===== src/rtl/data_mem_if.sv =====
// Request/response bundle between the CPU data-memory port and data_mem_responder.
// The master modport is the CPU side; the slave modport is the responder side.
interface data_mem_if #(
   parameter int DATA_W = 16
);
   logic              req_valid;
   logic              req_write;
   logic [15:0]       req_addr;
   logic [DATA_W-1:0] req_wdata;
   logic              req_ready;
   logic              resp_valid;
   logic [DATA_W-1:0] resp_rdata;
   logic              resp_err;
   logic              busy;

   modport master (
      output req_valid,
      output req_write,
      output req_addr,
      output req_wdata,
      input  req_ready,
      input  resp_valid,
      input  resp_rdata,
      input  resp_err,
      input  busy
   );

   modport slave (
      input  req_valid,
      input  req_write,
      input  req_addr,
      input  req_wdata,
      output req_ready,
      output resp_valid,
      output resp_rdata,
      output resp_err,
      output busy
   );
endinterface


===== src/rtl/data_mem_responder.sv =====
// Wait-state data-memory responder: one request at a time, WAIT_CYCLES stall, one-cycle response.
// Optional macro DATA_MEM_ERR_EN enables the address range check (resp_err, dropped stores).
module data_mem_responder #(
   parameter  int DATA_W      = 16,
   parameter  int DEPTH       = 256,
   parameter  int WAIT_CYCLES = 2,
   localparam int IDX_W       = $clog2(DEPTH)
) (
   input  logic      clk,
   input  logic      rst_n,
   data_mem_if.slave mem_bus
);

   typedef enum logic [1:0] {
      S_IDLE = 2'd0,
      S_WAIT = 2'd1,
      S_RESP = 2'd2
   } state_e;

   localparam logic [3:0] WAIT_LOAD = 4'(WAIT_CYCLES);

   state_e              state_q;
   state_e              state_d;
   logic [3:0]          cnt_q;
   logic [3:0]          cnt_d;
   logic                write_q;
   logic [15:0]         addr_q;
   logic [DATA_W-1:0]   wdata_q;
   logic [DATA_W-1:0]   rdata_q;
   logic [DATA_W-1:0]   rdata_d;
   logic                err_q;
   logic                err_d;
   logic                ready_q;
   logic                ready_d;
   logic                busy_q;
   logic                busy_d;
   logic                valid_q;
   logic                valid_d;
   logic                capture_s;
   logic                access_s;
   logic                in_range_s;
   logic                mem_we_s;
   logic [IDX_W-1:0]    idx_s;
   logic [DATA_W-1:0]   mem_q [DEPTH];

   assign idx_s = addr_q[IDX_W-1:0];

`ifdef DATA_MEM_ERR_EN
   localparam logic [16:0] DEPTH_EXT = 17'(DEPTH);
   assign in_range_s = ({1'b0, addr_q} < DEPTH_EXT);
`else
   logic addr_hi_unused_s;
   // Without the range check the address simply aliases through its low bits.
   assign in_range_s       = 1'b1;
   assign addr_hi_unused_s = ^addr_q;
`endif

   // Next-state, wait counter and registered-output next values.
   always_comb begin
      state_d   = state_q;
      cnt_d     = cnt_q;
      capture_s = 1'b0;
      access_s  = 1'b0;
      case (state_q)
         S_IDLE: begin
            if (mem_bus.req_valid) begin
               capture_s = 1'b1;
               cnt_d     = WAIT_LOAD;
               state_d   = S_WAIT;
            end else begin
               state_d   = S_IDLE;
            end
         end
         S_WAIT: begin
            if (cnt_q == 4'd0) begin
               access_s = 1'b1;
               state_d  = S_RESP;
            end else begin
               cnt_d    = cnt_q - 4'd1;
               state_d  = S_WAIT;
            end
         end
         S_RESP: begin
            state_d = S_IDLE;
         end
         default: begin
            state_d = S_IDLE;
            cnt_d   = 4'd0;
         end
      endcase
      ready_d = (state_d == S_IDLE);
      busy_d  = (state_d != S_IDLE);
      valid_d = (state_d == S_RESP);
   end

   // Access result: stores echo their data, out-of-range loads read as zero.
   always_comb begin
      rdata_d  = rdata_q;
      err_d    = err_q;
      mem_we_s = 1'b0;
      if (access_s) begin
         err_d = ~in_range_s;
         if (write_q) begin
            rdata_d  = wdata_q;
            mem_we_s = in_range_s;
         end else if (in_range_s) begin
            rdata_d  = mem_q[idx_s];
         end else begin
            rdata_d  = {DATA_W{1'b0}};
         end
      end else begin
         mem_we_s = 1'b0;
      end
   end

   // Control state and registered handshake outputs.
   always_ff @(posedge clk or negedge rst_n) begin
      if (!rst_n) begin
         state_q <= S_IDLE;
         cnt_q   <= 4'd0;
         ready_q <= 1'b1;
         busy_q  <= 1'b0;
         valid_q <= 1'b0;
      end else begin
         state_q <= state_d;
         cnt_q   <= cnt_d;
         ready_q <= ready_d;
         busy_q  <= busy_d;
         valid_q <= valid_d;
      end
   end

   // Request capture; only values latched in IDLE are ever used.
   always_ff @(posedge clk or negedge rst_n) begin
      if (!rst_n) begin
         write_q <= 1'b0;
         addr_q  <= 16'd0;
         wdata_q <= {DATA_W{1'b0}};
      end else if (capture_s) begin
         write_q <= mem_bus.req_write;
         addr_q  <= mem_bus.req_addr;
         wdata_q <= mem_bus.req_wdata;
      end
   end

   // Response data and error hold until the next access edge.
   always_ff @(posedge clk or negedge rst_n) begin
      if (!rst_n) begin
         rdata_q <= {DATA_W{1'b0}};
         err_q   <= 1'b0;
      end else begin
         rdata_q <= rdata_d;
         err_q   <= err_d;
      end
   end

   // Storage array is deliberately not reset so contents survive a reset pulse.
   always_ff @(posedge clk) begin
      if (mem_we_s) begin
         mem_q[idx_s] <= wdata_q;
      end
   end

   assign mem_bus.req_ready  = ready_q;
   assign mem_bus.busy       = busy_q;
   assign mem_bus.resp_valid = valid_q;
   assign mem_bus.resp_rdata = rdata_q;
   assign mem_bus.resp_err   = err_q;

endmodule


===== src/flat_wrapper.sv =====
// flat-port wrapper written by rule: the top's interface ports become plain ports
module data_mem_responder_flat 
#(
   parameter  int DATA_W      = 16,
   parameter  int DEPTH       = 256,
   parameter  int WAIT_CYCLES = 2,
   localparam int IDX_W       = $clog2(DEPTH)
)
  (clk, rst_n, mem_bus_req_valid, mem_bus_req_write, mem_bus_req_addr, mem_bus_req_wdata, mem_bus_req_ready, mem_bus_resp_valid, mem_bus_resp_rdata, mem_bus_resp_err, mem_bus_busy);
  data_mem_if #(.DATA_W(DATA_W)) mem_bus_i ();
  input  logic clk;
  input  logic rst_n;
  input wire logic [$bits(mem_bus_i.req_valid)-1:0] mem_bus_req_valid;
  input wire logic [$bits(mem_bus_i.req_write)-1:0] mem_bus_req_write;
  input wire logic [$bits(mem_bus_i.req_addr)-1:0] mem_bus_req_addr;
  input wire logic [$bits(mem_bus_i.req_wdata)-1:0] mem_bus_req_wdata;
  output wire logic [$bits(mem_bus_i.req_ready)-1:0] mem_bus_req_ready;
  output wire logic [$bits(mem_bus_i.resp_valid)-1:0] mem_bus_resp_valid;
  output wire logic [$bits(mem_bus_i.resp_rdata)-1:0] mem_bus_resp_rdata;
  output wire logic [$bits(mem_bus_i.resp_err)-1:0] mem_bus_resp_err;
  output wire logic [$bits(mem_bus_i.busy)-1:0] mem_bus_busy;
  assign mem_bus_i.req_valid = mem_bus_req_valid;
  assign mem_bus_i.req_write = mem_bus_req_write;
  assign mem_bus_i.req_addr = mem_bus_req_addr;
  assign mem_bus_i.req_wdata = mem_bus_req_wdata;
  assign mem_bus_req_ready = mem_bus_i.req_ready;
  assign mem_bus_resp_valid = mem_bus_i.resp_valid;
  assign mem_bus_resp_rdata = mem_bus_i.resp_rdata;
  assign mem_bus_resp_err = mem_bus_i.resp_err;
  assign mem_bus_busy = mem_bus_i.busy;
  data_mem_responder #(.DATA_W(DATA_W), .DEPTH(DEPTH), .WAIT_CYCLES(WAIT_CYCLES)) u_core (.clk(clk), .rst_n(rst_n), .mem_bus(mem_bus_i));
endmodule

===== config.mk =====
export PLATFORM = ihp-sg13g2
export DESIGN_NAME = data_mem_responder_flat
export DESIGN_NICKNAME = d
export VERILOG_FILES = /design/src/rtl/data_mem_if.sv /design/src/rtl/data_mem_responder.sv /design/src/flat_wrapper.sv
export SDC_FILE = /design/constraint.sdc
export NUM_CORES = 2
export LEC_CHECK = 0
export BUFFER_PORTS_ARGS = -buffer_cell sg13g2_buf_2
export CORE_UTILIZATION = 25
export CTS_CLUSTER_DIAMETER = 60
export CTS_CLUSTER_SIZE = 5
export DETAILED_ROUTE_END_ITERATION = 12
export GPL_ROUTABILITY_DRIVEN = 0
export PLACE_DENSITY = 0.35
export SYNTH_ARGS = -nofsm -noshare
export SYNTH_HDL_FRONTEND = slang
export SYNTH_SLANG_ARGS = --single-unit

===== constraint.sdc =====
create_clock -name clk -period 1.9 [get_ports clk]
set_clock_uncertainty 0.1 [all_clocks]
set_input_delay 0.285 -clock clk [delete_from_list [all_inputs] [get_ports clk]]
set_output_delay 0.285 -clock clk [all_outputs]
set_load 0.03 [all_outputs]

==> impl_metrics.tcl <==
set metrics [dict create \
    status "finished, violations left" \
    ios 56 \
    crit_buf_inv 9 \
    initial_utilization 0.2504 \
    cpPeakStageDelay_ns 0.55 \
    port_buffers 46 \
    critPathLaunchType "flip-flop" \
    rsz0062_at_grt "yes" \
    drv_fanout 11 \
    setup_slack_ns -0.8472 \
    crit_top_cell "buf_8" \
    path_max_fanout 8 \
    place_ws_ns -1.179 \
    period_needed_ns 2.747 \
    clk_pin_slew_ns 0.02 \
    grt_pass1_vias 135314 \
    syn_area_um2 360000 \
    stdcell_area_um2 493400 \
    peakVddDrop_mv 15.76 \
    cts_root_buffer "buf_16" \
    reg2reg_depth 16 \
    first_pass_iters 5 \
    die-height_um 1235 \
    maxSlewViolCount 0 \
    p_per_area_nw_per_um2 738.1 \
    ant_nets 0 \
    cp_data_arrival_time_ns 3.19 \
    path_cells "buf_16 -> buf_2 -> buf_8 -> buf_8 -> buf_8 -> buf_1 -> buf_8 -> buf_4 -> mux4_1 -> mux4_1 -> or2_1 -> nand3_1 -> o21ai_1 -> buf_4 -> a22oi_1 -> o21ai_1" \
    total_power_uw 364200 \
    critPathLaunch "u_core.addr_q[0]" \
    nWellTaps 0 \
    grt_start_max_net_pins 17 \
    path_class "flip-flop to flip-flop" \
    drtIter0Drc 6244 \
    failed_checks "max-fanout violations, negative setup slack" \
    r2r_slack_ns -0.85 \
    wirelength_um 1140000 \
    cts_sinks 4145 \
    cts_made_buffers 1231 \
    yosysUniqueCellTypes 41 \
    final_common_cell "mux2_1" \
    grt_pass1_wl_um 1488000 \
    endpoint_kind "flip-flop" \
    hold_ws_ns 0.1829 \
    core_area_um2 1437000 \
    crit_required_ns 2.34 \
    ys_seq_area_frac 0.5641 \
    regToRegEndpoint "u_core.mem_bus.resp_rdata[12]" \
    cts_tree "built" \
    dieArea_um2 1525000 \
    min_path_type "flip-flop to flip-flop" \
    area_delta_synth_final_pct 37.07 \
    final_cell_mix "4,225 x mux2_1, 4,138 x dfrbpq_1, 4,096 x tiehi" \
    timing.slew.headroom 0.7284 \
    wl_per_cell_um 55.69 \
    avgSynthCellArea_um2 29.32 \
    fmax_mhz 364.0 \
    drive_above_1_share 0.2154 \
    yosysWarnings 1 \
    yosys_register_bits 4145 \
    viasPerCell 5.929 \
    hold_viol 0 \
    fin_util 0.3433 \
    routed-via-count 121391 \
    htree_levels 8 \
    worstMarginPinSlew_ns 0.6811 \
    ys.flop_type "dfrbpq_1" \
    endpoint "u_core.mem_bus.resp_rdata[12]" \
    slowest_stage "o21ai_1" \
    timing.rr.start "u_core.addr_q[0]" \
    hp-start "u_core.mem_q[90][12]" \
    grt_usage 0.09422 \
    gr-total-overflow 0 \
    dieWidth_um 1235 \
    cp_top_family "buffers and inverters" \
    clockBufferDepth 5 \
    drc 0 \
    rows 317 \
    drv_cap 0 \
    fin_crit_sh 1.446 \
    path_depth 16 \
    synthCells 12277 \
    final-setup-viol-count 3658 \
    grt_antenna_before_repair 91 \
    nNetsFinal 20121 \
    leakage_uw 63.55 \
    place_area_um2 423600 \
    dpl.hpwl_um 900800 \
    clkLatencyLatePin_ns 0.70 \
]
power breakdown:
part | switching, uW | total [uW] | internal [uW]
clock | 40300 | 145000 | 105000
combinational | 42300 | 89500 | 47200
sequential | 2610 | 130000 | 127000
kinds of logic after synthesis:
kind of cell	after synthesis	share of synthesized area
AO/OA/AOI/OAI	464	0.01368
AND/OR/NAND/NOR	838	0.02134
other	2	0.00004032
flip-flops	4145	0.5641
multiplexers	5314	0.3275
buffers and inverters	1514	0.07330
sequential cells by signal (all words and copies together), names as in the netlist:
register,cells
u_core.addr_q,8
u_core.cnt_q,4
u_core.mem_bus.busy,1
u_core.mem_bus.req_ready,1
u_core.mem_bus.resp_rdata,16
u_core.mem_q,4096
u_core.state_q,2
u_core.wdata_q,16
u_core.write_q,1
worst min-delay path, delay by kind of cell, from the launching register on:
kind,cells,cell delay (ns)
AO/OA/AOI/OAI,1,0.04
AND/OR/NAND/NOR,1,0.04
flip-flops,1,0.17
how the worst min path moves through the flow:
stage,endpoint,depth (start not counted)
after detailed placement,u_core.mem_q[90][12],2
final,u_core.mem_q[90][12],2
after floorplan,u_core.mem_q[114][12],2
after global routing,u_core.write_q,5
after CTS,u_core.addr_q[3],6
after global placement,u_core.mem_q[81][12],2
what timing repair did:
| action | CTS | global route |
|---|---|---|
| endpoints found under the hold margin | 73 | 1 |
| setup endpoints to repair | 4129 | 4049 |
| pin swaps | 63 | 83 |
| hold buffers | 61 | 1 |
| gates resized for setup | 215 | 248 |
| setup buffers | 62 | 107 |
cells in the mapped netlist (2+ instances only):
cell / count / area, um2
a21o_1: 18 / 228.6
a21oi_1: 66 / 598.8
a221oi_1: 45 / 653.2
a22oi_1: 228 / 2473
and2_1: 46 / 417.3
and2_2: 2 / 21.77
and3_1: 12 / 152.4
and4_1: 21 / 304.8
buf_1: 503 / 3651
buf_16: 102 / 4627
buf_2: 57 / 517.1
buf_4: 243 / 3527
buf_8: 592 / 13960
dfrbpq_1: 4145 / 203100
inv_1: 15 / 81.65
mux2_1: 4238 / 76890
mux4_1: 1076 / 41000
nand2_1: 171 / 1241
nand2_2: 13 / 141.5
nand2b_1: 43 / 390.1
nand2b_2: 30 / 435.5
nand3_1: 92 / 834.6
nand3b_1: 5 / 63.50
nand4_1: 47 / 511.7
nor2_1: 187 / 1357
nor2_2: 92 / 1002
nor2b_1: 21 / 190.5
nor2b_2: 6 / 76.20
nor3_1: 20 / 181.4
nor3_2: 2 / 32.66
nor4_1: 11 / 119.8
nor4_2: 2 / 43.55
o21ai_1: 107 / 970.7
or2_1: 9 / 81.65
or4_1: 4 / 58.06
through the flow:
step	instances	TNS, ns
6_report	20474	-324.94
5_1_grt	20432	-880.12
4_1_cts	20330	-838.45
3_5_place_dp	18630	-2146.67
3_3_place_gp	18630	-2250.68
2_1_floorplan	16372	0
cell type report:
type | instances | area (um2)
clock buffer | 1379 | 61920
antenna | 43 | 234.1
clock inverter | 201 | 1237
tie | 4097 | 29730
inverter | 17 | 103.4
fill | 87485 | 943900
multi-input combinational | 6616 | 130900
timing repair buffer | 3976 | 66170
sequential | 4145 | 203100
per-layer routing:
metal / up-vias / global-route usage / wire, um
Metal1: 62078 / - / -
Metal4: 118 / 0.002453 / 24630
Metal3: 1727 / 0.1676 / 548500
Metal2: 57468 / 0.2085 / 561900
Metal5: - / 0.0008188 / 5223
Note: power is estimated with default switching activity, not from simulation.
